`src/rtl/dmem_port_arbiter.sv`:
```
// Two-port round-robin arbiter onto a byte-wide data memory; serialises
// byte/half/word accesses into little-endian byte beats and acks once per access.
module dmem_port_arbiter #(
  parameter int noal = 8
) (
  input  logic            clk,
  input  logic            rst_n,
  input  logic            r0_req,
  input  logic            r0_we,
  input  logic [1:0]      r0_size,
  input  logic [noal-1:0] r0_addr,
  input  logic [31:0]     r0_wdata,
  output logic            r0_ack,
  output logic [31:0]     r0_rdata,
  input  logic            r1_req,
  input  logic            r1_we,
  input  logic [1:0]      r1_size,
  input  logic [noal-1:0] r1_addr,
  input  logic [31:0]     r1_wdata,
  output logic            r1_ack,
  output logic [31:0]     r1_rdata,
  output logic [noal-1:0] mem_addr,
  output logic [7:0]      mem_wdata,
  output logic            mem_we,
  output logic            mem_re,
  input  logic [7:0]      mem_rdata,
  output logic            busy
);

  typedef enum logic [1:0] {IDLE, XFER, DONE} state_t;

  state_t          state_q, state_d;
  logic            last_q, last_d;
  logic [1:0]      beat_q, beat_d;
  logic [31:0]     buf_q, buf_d;
  logic            port_q, port_d;
  logic            we_q, we_d;
  logic [1:0]      size_q, size_d;
  logic [noal-1:0] addr_q, addr_d;
  logic [31:0]     wdata_q, wdata_d;
  logic            last_beat;
  logic            in_xfer;
  logic            in_done;
  logic [31:0]     rd_out;

  always_comb begin
    last_beat = 1'b0;
    case (size_q)
      2'b00:   last_beat = (beat_q == 2'd0);
      2'b01:   last_beat = (beat_q == 2'd1);
      default: last_beat = (beat_q == 2'd3);
    endcase
  end

  always_comb begin
    state_d = state_q;
    last_d  = last_q;
    beat_d  = beat_q;
    buf_d   = buf_q;
    port_d  = port_q;
    we_d    = we_q;
    size_d  = size_q;
    addr_d  = addr_q;
    wdata_d = wdata_q;
    case (state_q)
      IDLE: begin
        if (r0_req || r1_req) begin
          // On a tie, last_q names the port served last, so the other one wins.
          port_d  = (r0_req && r1_req) ? ~last_q : r1_req;
          we_d    = port_d ? r1_we    : r0_we;
          size_d  = port_d ? r1_size  : r0_size;
          addr_d  = port_d ? r1_addr  : r0_addr;
          wdata_d = port_d ? r1_wdata : r0_wdata;
          last_d  = port_d;
          buf_d   = '0;
          beat_d  = '0;
          state_d = XFER;
        end
      end
      XFER: begin
        if (!we_q) buf_d[{beat_q, 3'b000} +: 8] = mem_rdata;
        beat_d = beat_q + 2'd1;
        if (last_beat) state_d = DONE;
      end
      DONE:    state_d = IDLE;
      default: state_d = IDLE;
    endcase
  end

  always_ff @(posedge clk) begin
    if (!rst_n) begin
      state_q <= IDLE;
      last_q  <= 1'b1;
      beat_q  <= '0;
      buf_q   <= '0;
    end else begin
      state_q <= state_d;
      last_q  <= last_d;
      beat_q  <= beat_d;
      buf_q   <= buf_d;
    end
  end

  // Request fields are only observed under XFER/DONE, so they need no reset.
  always_ff @(posedge clk) begin
    port_q  <= port_d;
    we_q    <= we_d;
    size_q  <= size_d;
    addr_q  <= addr_d;
    wdata_q <= wdata_d;
  end

  always_comb begin
    in_xfer   = (state_q == XFER);
    in_done   = (state_q == DONE);
    busy      = (state_q != IDLE);
    mem_we    = in_xfer && we_q;
    mem_re    = in_xfer && !we_q;
    mem_addr  = in_xfer ? addr_q + noal'(beat_q) : '0;
    mem_wdata = mem_we ? wdata_q[{beat_q, 3'b000} +: 8] : '0;
    r0_ack    = in_done && !port_q;
    r1_ack    = in_done && port_q;
    rd_out    = (in_done && !we_q) ? buf_q : '0;
    r0_rdata  = r0_ack ? rd_out : '0;
    r1_rdata  = r1_ack ? rd_out : '0;
  end

endmodule

```
`config.mk`:
```
export PLATFORM = ihp-sg13g2
export DESIGN_NAME = dmem_port_arbiter
export DESIGN_NICKNAME = d
export VERILOG_FILES = /design/src/rtl/dmem_port_arbiter.sv
export SDC_FILE = /design/constraint.sdc
export NUM_CORES = 1
export LEC_CHECK = 0
export BUFFER_PORTS_ARGS = -buffer_cell sg13g2_buf_2
export CAP_MARGIN = 20
export CORE_MARGIN = 22
export CORE_UTILIZATION = 57
export CTS_BUF_LIST = sg13g2_buf_8
export DETAILED_ROUTE_END_ITERATION = 16
export HOLD_SLACK_MARGIN = 0.05
export PLACE_DENSITY = 0.9
export SLEW_MARGIN = 15
export SYNTH_ARGS = -nofsm -noshare
export SYNTH_HDL_FRONTEND = slang
export SYNTH_SLANG_ARGS = --single-unit
```
`constraint.sdc`:
```
create_clock -name clk -period 2.5 [get_ports clk]
set_input_delay 0 -clock clk [delete_from_list [all_inputs] [get_ports clk]]
set_output_delay 0 -clock clk [all_outputs]
set_load 0.1 [all_outputs]
```
`ihp-sg13g2_excerpts/config.mk`:
```
# Excerpt of ihp-sg13g2/config.mk
# A value set with ?= is a default, which the design's own settings replace.
export DONT_USE_CELLS += \
sg13g2_lgcp_1 \
sg13g2_sighold \
sg13g2_slgcp_1 \
sg13g2_dfrbp_2
export CORE_MARGIN ?= 17.5
export PLACE_DENSITY ?= 0.65
export MIN_ROUTING_LAYER    ?= Metal2
export MAX_ROUTING_LAYER    ?= Metal5
```
`ihp-sg13g2_excerpts/tech.lef`:
```
# Excerpt of ihp-sg13g2/lef/sg13g2_tech.lef
LAYER Metal2
  TYPE ROUTING ;
  DIRECTION VERTICAL ;
  PITCH 0.48 ;
  WIDTH 0.20 ;
END Metal2
LAYER Metal3
  TYPE ROUTING ;
  DIRECTION HORIZONTAL ;
  PITCH 0.42 ;
  WIDTH 0.20 ;
END Metal3
LAYER Metal4
  TYPE ROUTING ;
  DIRECTION VERTICAL ;
  PITCH 0.48 ;
  WIDTH 0.20 ;
END Metal4
LAYER Metal5
  TYPE ROUTING ;
  DIRECTION HORIZONTAL ;
  PITCH 0.42 ;
  WIDTH 0.20 ;
END Metal5
# Excerpt of ihp-sg13g2/lef/sg13g2_stdcell.lef
SITE CoreSite
  CLASS CORE ;
  SIZE 0.48 BY 3.78 ;
END CoreSite
```
`ihp-sg13g2_excerpts/setRC.tcl`:
```
# Excerpt of ihp-sg13g2/setRC.tcl
# kohm/um and pF/um, for estimates until the routed wires are extracted.
set_layer_rc -layer Metal2 -resistance 2.53519E-03 -capacitance 1.69121E-04
set_layer_rc -layer Metal3 -resistance 1.54329E-03 -capacitance 1.82832E-04
set_layer_rc -layer Metal4 -resistance 6.31424E-04 -capacitance 1.66454E-04
set_layer_rc -layer Metal5 -resistance 6.84051E-04 -capacitance 8.57431E-05
set_wire_rc -signal -resistance 2.07259E-03 -capacitance 1.73072E-04
set_wire_rc -clock -resistance 2.48603E-03 -capacitance 1.44812E-04
```
`ihp-sg13g2_excerpts/cells.lib`:
```
/* Excerpt of the cell library that the flow read, with its values unchanged. It holds, for a
   selection of cell families, the type with the most instances after synthesis (run 1). It also
   covers part of the worst setup path after layout (run 1). Some of that path's arcs have their
   delay table, with only the index points near the path's slews and loads. Of an arc's conditions,
   only those that set its delay on the path are kept. Everything else is left out. */
/* ihp-sg13g2/lib/sg13g2_stdcell_typ_1p20V_25C.lib */
library (sg13g2_stdcell_typ_1p20V_25C) {
  delay_model : table_lookup;
  capacitive_load_unit (1,pf);
  leakage_power_unit : "1pW";
  time_unit : "1ns";
  voltage_unit : "1V";
  nom_temperature : 25;
  nom_voltage : 1.2;
  operating_conditions (sg13g2_stdcell_typ_1p20V_25C) {
    process : 1;
    temperature : 25;
    voltage : 1.2;
  }
  lu_table_template (TIMING_DELAY_7x7ds1) {
    variable_1 : input_net_transition;
    variable_2 : total_output_net_capacitance;
  }
  cell (sg13g2_a21oi_1) {
    area : 9.072;
    pin (Y) {
      direction : "output";
      function : "!((A1*A2)+B1)";
      timing () {
        related_pin : "B1";
        timing_sense : negative_unate;
        timing_type : combinational;
        when : "(A1 * !A2)";
        cell_rise (TIMING_DELAY_7x7ds1) {
          index_1 ("0.0186, 0.0966, 0.174");
          index_2 ("0.001, 0.0234, 0.039");
          values ( \
            "0.0442518, 0.177882, 0.26846", \
            "0.0714742, 0.213119, 0.303945", \
            "0.0880628, 0.246723, 0.338496" \
          );
        }
      }
    }
    pin (A1) {
      direction : "input";
      capacitance : 0.00301392;
    }
    pin (A2) {
      direction : "input";
      capacitance : 0.00304949;
    }
    pin (B1) {
      direction : "input";
      capacitance : 0.00287829;
    }
  }
  cell (sg13g2_and2_1) {
    area : 9.072;
    cell_leakage_power : 137.61;
    pin (X) {
      direction : "output";
      function : "(A*B)";
    }
    pin (A) {
      direction : "input";
      capacitance : 0.00254256;
    }
    pin (B) {
      direction : "input";
      capacitance : 0.00253612;
    }
  }
  cell (sg13g2_buf_2) {
    area : 9.072;
    pin (X) {
      direction : "output";
      function : "A";
      timing () {
        related_pin : "A";
        timing_sense : positive_unate;
        timing_type : combinational;
        cell_rise (TIMING_DELAY_7x7ds1) {
          index_1 ("0.0186, 0.0966");
          index_2 ("0.001, 0.0468, 0.078");
          values ( \
            "0.0560683, 0.126202, 0.169967", \
            "0.0935084, 0.164723, 0.20844" \
          );
        }
      }
    }
    pin (A) {
      direction : "input";
      capacitance : 0.00261926;
    }
  }
  cell (sg13g2_dfrbpq_1) {
    area : 48.9888;
    cell_leakage_power : 510.516;
    pin (Q) {
      direction : "output";
      function : "IQ";
    }
    pin (CLK) {
      direction : "input";
      capacitance : 0.00276968;
    }
    pin (D) {
      direction : "input";
      capacitance : 0.00141962;
    }
    pin (RESET_B) {
      direction : "input";
      capacitance : 0.00508666;
    }
    ff (IQ,IQN) {
      clear : "RESET_B'";
      clocked_on : "CLK";
      next_state : "D";
    }
  }
  cell (sg13g2_dlygate4sd3_1) {
    area : 16.3296;
    pin (X) {
      direction : "output";
      function : "A";
      timing () {
        related_pin : "A";
        timing_sense : positive_unate;
        timing_type : combinational;
        cell_rise (TIMING_DELAY_7x7ds1) {
          index_1 ("0.0186, 0.0966");
          index_2 ("0.001, 0.0234");
          values ( \
            "0.345051, 0.422955", \
            "0.385669, 0.463611" \
          );
        }
        cell_fall (TIMING_DELAY_7x7ds1) {
          index_1 ("0.0186, 0.0966, 0.174");
          index_2 ("0.001, 0.0234");
          values ( \
            "0.35893, 0.437052", \
            "0.402075, 0.480173", \
            "0.438218, 0.516379" \
          );
        }
      }
    }
    pin (A) {
      direction : "input";
      capacitance : 0.00150175;
    }
  }
  cell (sg13g2_inv_1) {
    area : 5.4432;
    pin (Y) {
      direction : "output";
      function : "!(A)";
      timing () {
        related_pin : "A";
        timing_sense : negative_unate;
        timing_type : combinational;
        cell_fall (TIMING_DELAY_7x7ds1) {
          index_1 ("0.0186, 0.0966");
          index_2 ("0.001, 0.0234");
          values ( \
            "0.0198838, 0.0721482", \
            "0.0396842, 0.11785" \
          );
        }
      }
    }
    pin (A) {
      direction : "input";
      capacitance : 0.00286745;
    }
  }
  cell (sg13g2_mux2_1) {
    area : 18.144;
    cell_leakage_power : 246.339;
    pin (X) {
      direction : "output";
      function : "(!S*A0)+(S*A1)";
      timing () {
        related_pin : "S";
        timing_sense : negative_unate;
        timing_type : combinational;
        when : "(A0 * !A1)";
        cell_fall (TIMING_DELAY_7x7ds1) {
          index_1 ("0.174, 0.3294, 0.6408");
          index_2 ("0.001, 0.0234, 0.039");
          values ( \
            "0.193266, 0.259153, 0.295551", \
            "0.223782, 0.289763, 0.326061", \
            "0.268417, 0.334422, 0.370815" \
          );
        }
      }
    }
    pin (A0) {
      direction : "input";
      capacitance : 0.00278055;
    }
    pin (A1) {
      direction : "input";
      capacitance : 0.00288461;
    }
    pin (S) {
      direction : "input";
      capacitance : 0.00505031;
    }
  }
  cell (sg13g2_nand2_1) {
    area : 7.2576;
    cell_leakage_power : 81.2456;
    pin (Y) {
      direction : "output";
      function : "!(A*B)";
    }
    pin (A) {
      direction : "input";
      capacitance : 0.00288593;
    }
    pin (B) {
      direction : "input";
      capacitance : 0.00297812;
    }
  }
  cell (sg13g2_o21ai_1) {
    area : 9.072;
    cell_leakage_power : 126.64;
    pin (Y) {
      direction : "output";
      function : "!((A1+A2)*B1)";
    }
    pin (A1) {
      direction : "input";
      capacitance : 0.00337155;
    }
    pin (A2) {
      direction : "input";
      capacitance : 0.0033406;
    }
    pin (B1) {
      direction : "input";
      capacitance : 0.00320963;
    }
  }
}
```
======== Use of the excerpt's cells after synthesis (run 1) ========
cells by type
  cell              count  area (um^2)
  mux2_1            88     1596.7
  dfrbpq_1          81     3968.1
  nand2_1           44     319.3
  and2_1            43     390.1
  o21ai_1           41     372.0
  inv_1             35     190.5
  buf_2             12     108.9
  a21oi_1           10     90.7
  other types (25)  117    1549.4
  all cells         471    8585.7

======== Cell delays on the worst setup path of the routed design (run 1) ========
Loads are pin plus wire capacitance. Wire resistance can move a delay away from a plain table lookup.
launch
  kind .................................... input to register
  input arrival ........................... 0.0000 ns
arcs
  cell           pins   edge in and out  wire delay to the input (ns)  input slew (ns)  load (pF)  arc delay (ns)
  dlygate4sd3_1  A->X   rise->rise       0.0000                        0.0001           0.0110     0.3701
  buf_2          A->X   rise->rise       0.0002                        0.0635           0.0190     0.1054
  inv_1          A->Y   rise->fall       0.0001                        0.0498           0.0085     0.0488
  a21oi_1        B1->Y  fall->rise       0.0001                        0.0371           0.0153     0.1373
  buf_1          A->X   rise->rise       0.0001                        0.1493           0.0496     0.2364
  buf_1          A->X   rise->rise       0.0014                        0.2070           0.0562     0.2688
  mux2_1         S->X   rise->fall       0.0008                        0.2335           0.0057     0.2186
  dlygate4sd3_1  A->X   fall->fall       0.0001                        0.0415           0.0053     0.3867
  mux2_1         A1->X  fall->fall       0.0001                        0.0433           0.0028     0.1130
at the end point
  arrival time ............................ 1.8880 ns
  required time ........................... 2.6119 ns
  setup slack ............................. 0.7239 ns

==> results.md, run 1 <==
* Number of global-route vias before repair at 4599
* Max-cap violations at 0
* Antenna Violating Nets Remaining at 0
* Synth top area share at 0.462
* Final setup vio count at 0
* Crit end category: flop
* Predominant post-synthesis flop cell: dfrbpq_1
* Yosys warning count at 1
* Yosys reg bits at 81
* Failing checks: max-fanout violations
* Clk pin slew, worst setup/hold paths at around 0.03 ns
* Worst reg2reg path depth at 6
* Routed wl Metal3 at 10100 um
* Peak VDD IR at 3930 uV
* # Post-CTS Setup Buffers at 0
* FF+latch area at 3970 um^2
* Compound-Gate Fraction of Synth Area at 0.0613
* Critical path type: in2reg
* Clock skew at 0.00376 ns
* Ports at between 150 and 200
* Placed insts at 736
* Nets at 888
* Total track usage at 0.115
* Final Hold Fails at 0
* Drt wl/cell at 30.2 um
* Diodes inserted at 0
* Layout Area Growth over Synthesis at 36.4%
* Cell Pwr Density at 346 nW/um^2
* Initial Util at 0.580
* Final period utilization at 0.710
* CTS tree: built
* Worst-Margin Slew at 0.463 ns
* Setup TNS at 0 ns
* Post_cts resized at 0
* XOR/XNOR Fraction of Synth Area at 0.00845
* Final Max Slew Viols at 0
* Post-synthesis cell type count at 33
* Number of antenna violations at the first check in global routing at 0
* Synth area leader: dfrbpq_1
* Well-Tap Cells at 0
* DRT iter0 DRCs at between 300 and 400
* End of the critical path: wdata_q[4]
* Clock Path Buffers at 2
* Register area share after synthesis at 0.462
* Placeable core area at 14800 um^2
* Clk Latency, worst-skew pair at 0.23 ns
* Filler cell count at 518
* Cells traversed along the worst timing path: dlygate4sd3_1, buf_2, inv_1, a21oi_1, buf_1, buf_1, mux2_1, dlygate4sd3_1, mux2_1
* HP Class: in2reg
* Vias per cell at 5.72
* Most instantiated cells after synthesis: mux2_1, dfrbpq_1, nand2_1
* Wire length on Metal4 at between 1000 and 1500 um
* Status: complete, but fails checks
* GRT overflow at 0
* Root Buffer Master: buf_8
* P_leak at between 300 and 400 nW
* Die H at ~170 um
* Hold path cells at 3
* Largest family of logic cells by synthesized area: multiplexers
* Number of I/O port buffers at 182
* Drt total wl at 24200 um
* Most common cell in the synthesized netlist: mux2_1
* Post-Syn Area at 8590 um^2
* Critical path's slowest cell: dlygate4sd3_1
* Htree depth at 4
* RePlAce Congestion at 0.613
* R2R setup slack at 0.82 ns
* Number of hold buffers added after CTS at 33
* Largest net degree at the start of global routing at 17
* R2R Path End: wdata_q[4]
* Crit. Startpoint: r1_req
* Max-fanout violation count at 1
* DRT Pass-1 Iters at 4
* Synth top area cells: dfrbpq_1, mux2_1, and2_1
* Share of post-route cells with drive strength above 1 at 0.267
* Crit path max fanout at 8
* Fmax at around 0.56 GHz
* Number of cell rows at 32
* DR DRC count at 0
* Cells after synthesis at about 470
* First-pass GRT wire length at 35400 um
* Routed vias at 4596
* Rel. slew slack at 0.815
* Final core utilization at 0.791
* WL Metal2 at 12700 um
* Hpwl dp at 17100 um
* RSZ-0062 raised after global routing: false
* Simple-gate share of the synthesized area at 0.173
* CTS Buf Count at 17
* Worst Path Required at 2.61 ns
* DIE WIDTH at 167 um
* Multi-input gate area at ~4000 um^2
* CP Launch Type: primary input
* Final cell count without fillers at 803
* Start of the worst register-to-register path: last_q
* Clk sinks at 81
* Post-route minimum period at roughly 1.8 ns
* Avg Cell Area, Syn at 18.2 um^2
* Post-synthesis mux area share at 0.221
* CP max stage delay at between 0.3 and 0.4 ns
* Worst path arrival time at 1.89 ns
* Total die area at 27800 um^2
-- routing by layer --
layer   GRT usage  vias to the layer above  share of wire
Metal1          -                     2236              -
Metal4    0.00889                        2          0.061
Metal3      0.165                      181           0.41
Metal5          0                        -       0.000041
Metal2      0.303                     2177           0.52
-- sequential cells by signal, indices dropped and copies added (netlist names) --
name / cells
state_q: 2
buf_q: 32
addr_q: 8
wdata_q: 32
last_q: 1
we_q: 1
beat_q: 2
size_q: 2
port_q: 1
-- cells by family after synthesis --
logic type,count (synthesis)
buffers and inverters,69
other,1
DFF,81
muxes,96
AOI/OAI and AO/OA,56
and+or+nand+nor,163
xor gates and xnor gates,5
-- cell type report --
cell class / instances / share of cell area
repair buffers: 254 / 0.213
tie cells: 81 / 0.0502
inverters: 35 / 0.0163
flip-flops and latches: 81 / 0.339
multi-input cells: 320 / 0.340
clock inverters: 15 / 0.00697
clock buffers: 17 / 0.0342
-- stage by stage --
step	total power [mW]	hold slack, ns	instance area [um^2]	setup WS [ns]
detailed placement	3.09	0.195	10700	1.01
floorplan	2.90	0.0956	9170	0.857
global placement	3.04	0.193	10700	1.09
finish	4.05	0.0617	11700	0.724
global route	4.18	0.0506	11700	0.640
CTS	4.01	0.0501	11700	0.777
-- report_power, final --
| group | internal (mW) | switching [mW] | total, mW |
|---|---|---|---|
| combinational | 0.436 | 0.545 | 0.981 |
| sequential | 2.06 | 0.133 | 2.19 |
| clock | 0.513 | 0.369 | 0.882 |
-- critical path, delay by kind of cell --
family          cells  cell delay (ns)
buf+inv             6             1.43
mux                 2             0.33
compound gates      1             0.14
-- cell usage in the layout, fill, tap and decap left out --
cell / count
buf_8: 17
o21ai_1: 41
a22oi_1: 2
or3_1: 5
and2_1: 43
nand2_2: 1
xnor2_1: 5
nor2_2: 3
mux4_1: 8
a221oi_1: 1
or2_1: 1
mux2_1: 88
nor4_2: 4
nand2b_1: 3
nor3_2: 2
buf_1: 35
nand4_1: 1
a21oi_2: 1
nor2_1: 14
nand2b_2: 2
a21o_1: 1
nor2b_1: 11
and3_1: 2
nand2_1: 44
a21oi_1: 10
buf_2: 184
dfrbpq_1: 81
inv_1: 50
nor3_1: 26
nand3_1: 1
dlygate4sd3_1: 35
tiehi: 81
-- how the worst min path moves through the flow --
stage	start	endpoint	slack, ns
final	r1_wdata[6]	wdata_q[6]	0.06
after global routing	r1_wdata[15]	wdata_q[15]	0.05
after CTS	r1_size[0]	size_q[0]	0.05
after detailed placement	mem_rdata[0]	buf_q[8]	0.20
after global placement	mem_rdata[0]	buf_q[0]	0.19
after floorplan	mem_rdata[0]	buf_q[0]	0.1
Power figures use the tool's default switching activity.
==> run 2, diff against run 1 <==
CORE_UTILIZATION = 53   (was 57)
PLACE_DENSITY = 0.85   (was 0.9)
clock period = 1.86 ns   (was 2.5 ns; I/O delays follow)
==> results.md, run 2 (synthesis results as in run 1) <==
* Biggest regs: buf_q: 32 flops, wdata_q: 32 flops, addr_q: 8 flops (unchanged)
* Post_cts resized at 0 (unchanged)
* Ports at 183 (unchanged)
* Failing checks: max-fanout violations (unchanged)
* Total track usage at 0.107 (was 0.115)
* Final period utilization at 0.951
* Worst-Margin Slew at 0.452 ns (was 0.463 ns)
* Drt total wl at 23600 um (was 24200 um)
* Worst Path Required at 1.97 ns (was 2.61 ns)
* Internal power at 4.07 mW (was 3.01 mW)
* Status: complete, but fails checks (unchanged)
* Sequential share of power at 0.538 (was 0.540)
* Most frequent cells in the layout: buf_2, mux2_1, dfrbpq_1, tiehi (was buf_2, mux2_1, dfrbpq_1, tiehi, inv_1)
* Hpwl dp at 17300 um (was 17100 um)
* Nets at 907 (was 888)
* Fmax at 0.565 GHz
* Initial Util at 0.543 (was 0.580)
* Critical path type: in2reg (unchanged)
* Root Buffer Master: buf_8 (unchanged)
* CTS Buf Count at 17 (unchanged)
* Drt wl/cell at 28.7 um (was 30.2 um)
* Final Hold Fails at 0 (unchanged)
* Cells traversed along the worst timing path: dlygate4sd3_1, buf_2, inv_1, a21oi_1, buf_1, buf_1, mux2_1, dlygate4sd3_1, mux2_1 (unchanged)
* Number of cell rows at 33 (was 32)
* DRT Pass-1 Iters at 4 (unchanged)
* Crit path max fanout at 8 (unchanged)
* Vias per cell at 5.60 (was 5.72)
* GRT overflow at 0 (unchanged)
* WL Metal2 at 12900 um (was 12700 um)
* HP Class: in2reg (unchanged)
* Peak VDD IR at 6090 uV (was 3930 uV)
* Placed instance area at 10700 um^2 (about the same)
* DIE WIDTH at 171 um (was 167 um)
* Final setup vio count at 0 (unchanged)
* Number of I/O port buffers at 182 (unchanged)
* Max-cap violations at 0 (unchanged)
* Layout Area Growth over Synthesis at 39.7% (was 36.4%)
* Design Area, Final at 12000 um^2 (was 11700 um^2)
* P_leak at 347 nW (was 301 nW)
* Rel. slew slack at 0.820 (was 0.815)
* CTS tree: built (unchanged)
* Diodes inserted at 0 (unchanged)
* Critical path's slowest cell: dlygate4sd3_1 (unchanged)
* Max-fanout violation count at 1 (unchanged)
* CP max stage delay at 0.40 ns (was 0.39 ns)
* Number of antenna violations at the first check in global routing at 0 (unchanged)
* Routed wl Metal3 at 9680 um (was 10100 um)
* Number of global-route vias before repair at 4623 (was 4599)
* Total die area at 29300 um^2 (was 27800 um^2)
* Largest net degree at the start of global routing at 17 (unchanged)
* Crit end category: flop (unchanged)
* Filler cell count at 589 (was 518)
* Clock skew at 0.00831 ns (was 0.00376 ns)
* Most common cell after layout, fill and taps aside: buf_2 (unchanged)
* Clock Path Buffers at 2 (unchanged)
* Routed vias at 4607 (was 4596)
* Die H at 171 um (was 167 um)
* Worst path bufs/invs at 6 (unchanged)
* Setup TNS at 0 ns (unchanged)
* RePlAce Congestion at 0.589 (was 0.613)
* Antenna Violating Nets Remaining at 0 (unchanged)
* Clk sinks at 81 (unchanged)
* Final Max Slew Viols at 0 (unchanged)
* Sw Pwr at 1.39 mW (was 1.05 mW)
* Combinational Power Share at 0.245 (was 0.242)
* Clk Latency, worst-skew pair at 0.23 ns (about the same)
* DR DRC count at 0 (unchanged)
* Well-Tap Cells at 0 (unchanged)
* Post-route minimum period at 1.77 ns
* Worst path top cell family by delay: buffers and inverters (unchanged)
* Share of post-route cells with drive strength above 1 at 0.266 (was 0.267)
* Highest Signal Layer: Metal4 (was Metal5)
* DRT iter0 DRCs at 359 (was 326)
* Placeable core area at 15800 um^2 (was 14800 um^2)
* Cell Pwr Density at 455 nW/um^2 (was 346 nW/um^2)
* Worst path arrival time at 1.88 ns (was 1.89 ns)
* Net Sw Frac at 0.254 (was 0.258)
* Clk pwr share at 0.217 (was 0.218)
* First-pass GRT wire length at 34600 um (was 35400 um)
* RSZ-0062 raised after global routing: false (unchanged)
* Htree depth at 4 (unchanged)
* CP Launch Type: primary input (unchanged)
* Wire length on Metal4 at 993 um (was 1490 um)
* Clk pin slew, worst setup/hold paths at 0.03 ns (about the same)
[run 2: changes by cell type in the layout (fill, tap and decap cells not counted), sizes merged]
cell,before,now
dlygate4sd3,35,50
buf,236,240
[run 2: stage by stage]
stage          total power [mW]  hold slack, ns  setup WS (ns)  utilization  cells
5_1_grt                    5.63          0.0506        0.00750        0.759    822
6_report                   5.46          0.0667         0.0904        0.759    822
3_5_place_dp               4.16           0.202          0.498        0.676    740
4_1_cts                    5.42          0.0510          0.166        0.759    822
3_3_place_gp               4.10           0.185          0.574        0.676    740
2_1_floorplan              3.90          0.0956          0.217            -    551
[run 2: repair_timing]
item                                   in CTS  in global routing
hold buffers                               50                  0
endpoints found under the hold margin      58                  0
setup buffers                               0                  0
[run 2: per-layer routing]
layer	track usage	up-vias
Metal5	0	-
Metal4	0.00157	0
Metal3	0.153	155
Metal2	0.289	2180
Metal1	-	2272
[run 2: final cells by class]
| type | instances | area [um^2] | share of cell area |
|---|---|---|---|
| clock buffers | 17 | 401 | 0.0334 |
| clock inverters | 15 | 81.6 | 0.00681 |
| inverters | 35 | 191 | 0.0159 |
| multi-input cells | 320 | 3980 | 0.332 |
| flip-flops and latches | 81 | 3970 | 0.331 |
| tie cells | 81 | 588 | 0.0490 |
| repair buffers | 273 | 2780 | 0.232 |
[run 2: worst paths after layout]
check	cells after the start	startpoint	slack [ns]	to
worst max-delay path	9	r1_req	0.09	wdata_q[6]
worst min-delay path	3	r1_wdata[2]	0.07	wdata_q[2]
worst max register to register	6	last_q	0.18	wdata_q[6]
worst min register to register	2	buf_q[29]	0.31	buf_q[29]
[run 2: tightest hold or removal path, stage by stage]
cell	delay, ns
buf_2	0.05
mux2_1	0.08
mux2_1	0.09
[run 2: power by group through the flow]
stage,combinational (mW),sequential [mW],clock (mW)
floorplan,1.03,2.87,0
global placement,1.18,2.92,0
detailed placement,1.22,2.94,0
CTS,1.31,2.92,1.18
global route,1.42,2.96,1.26
finish,1.34,2.93,1.18
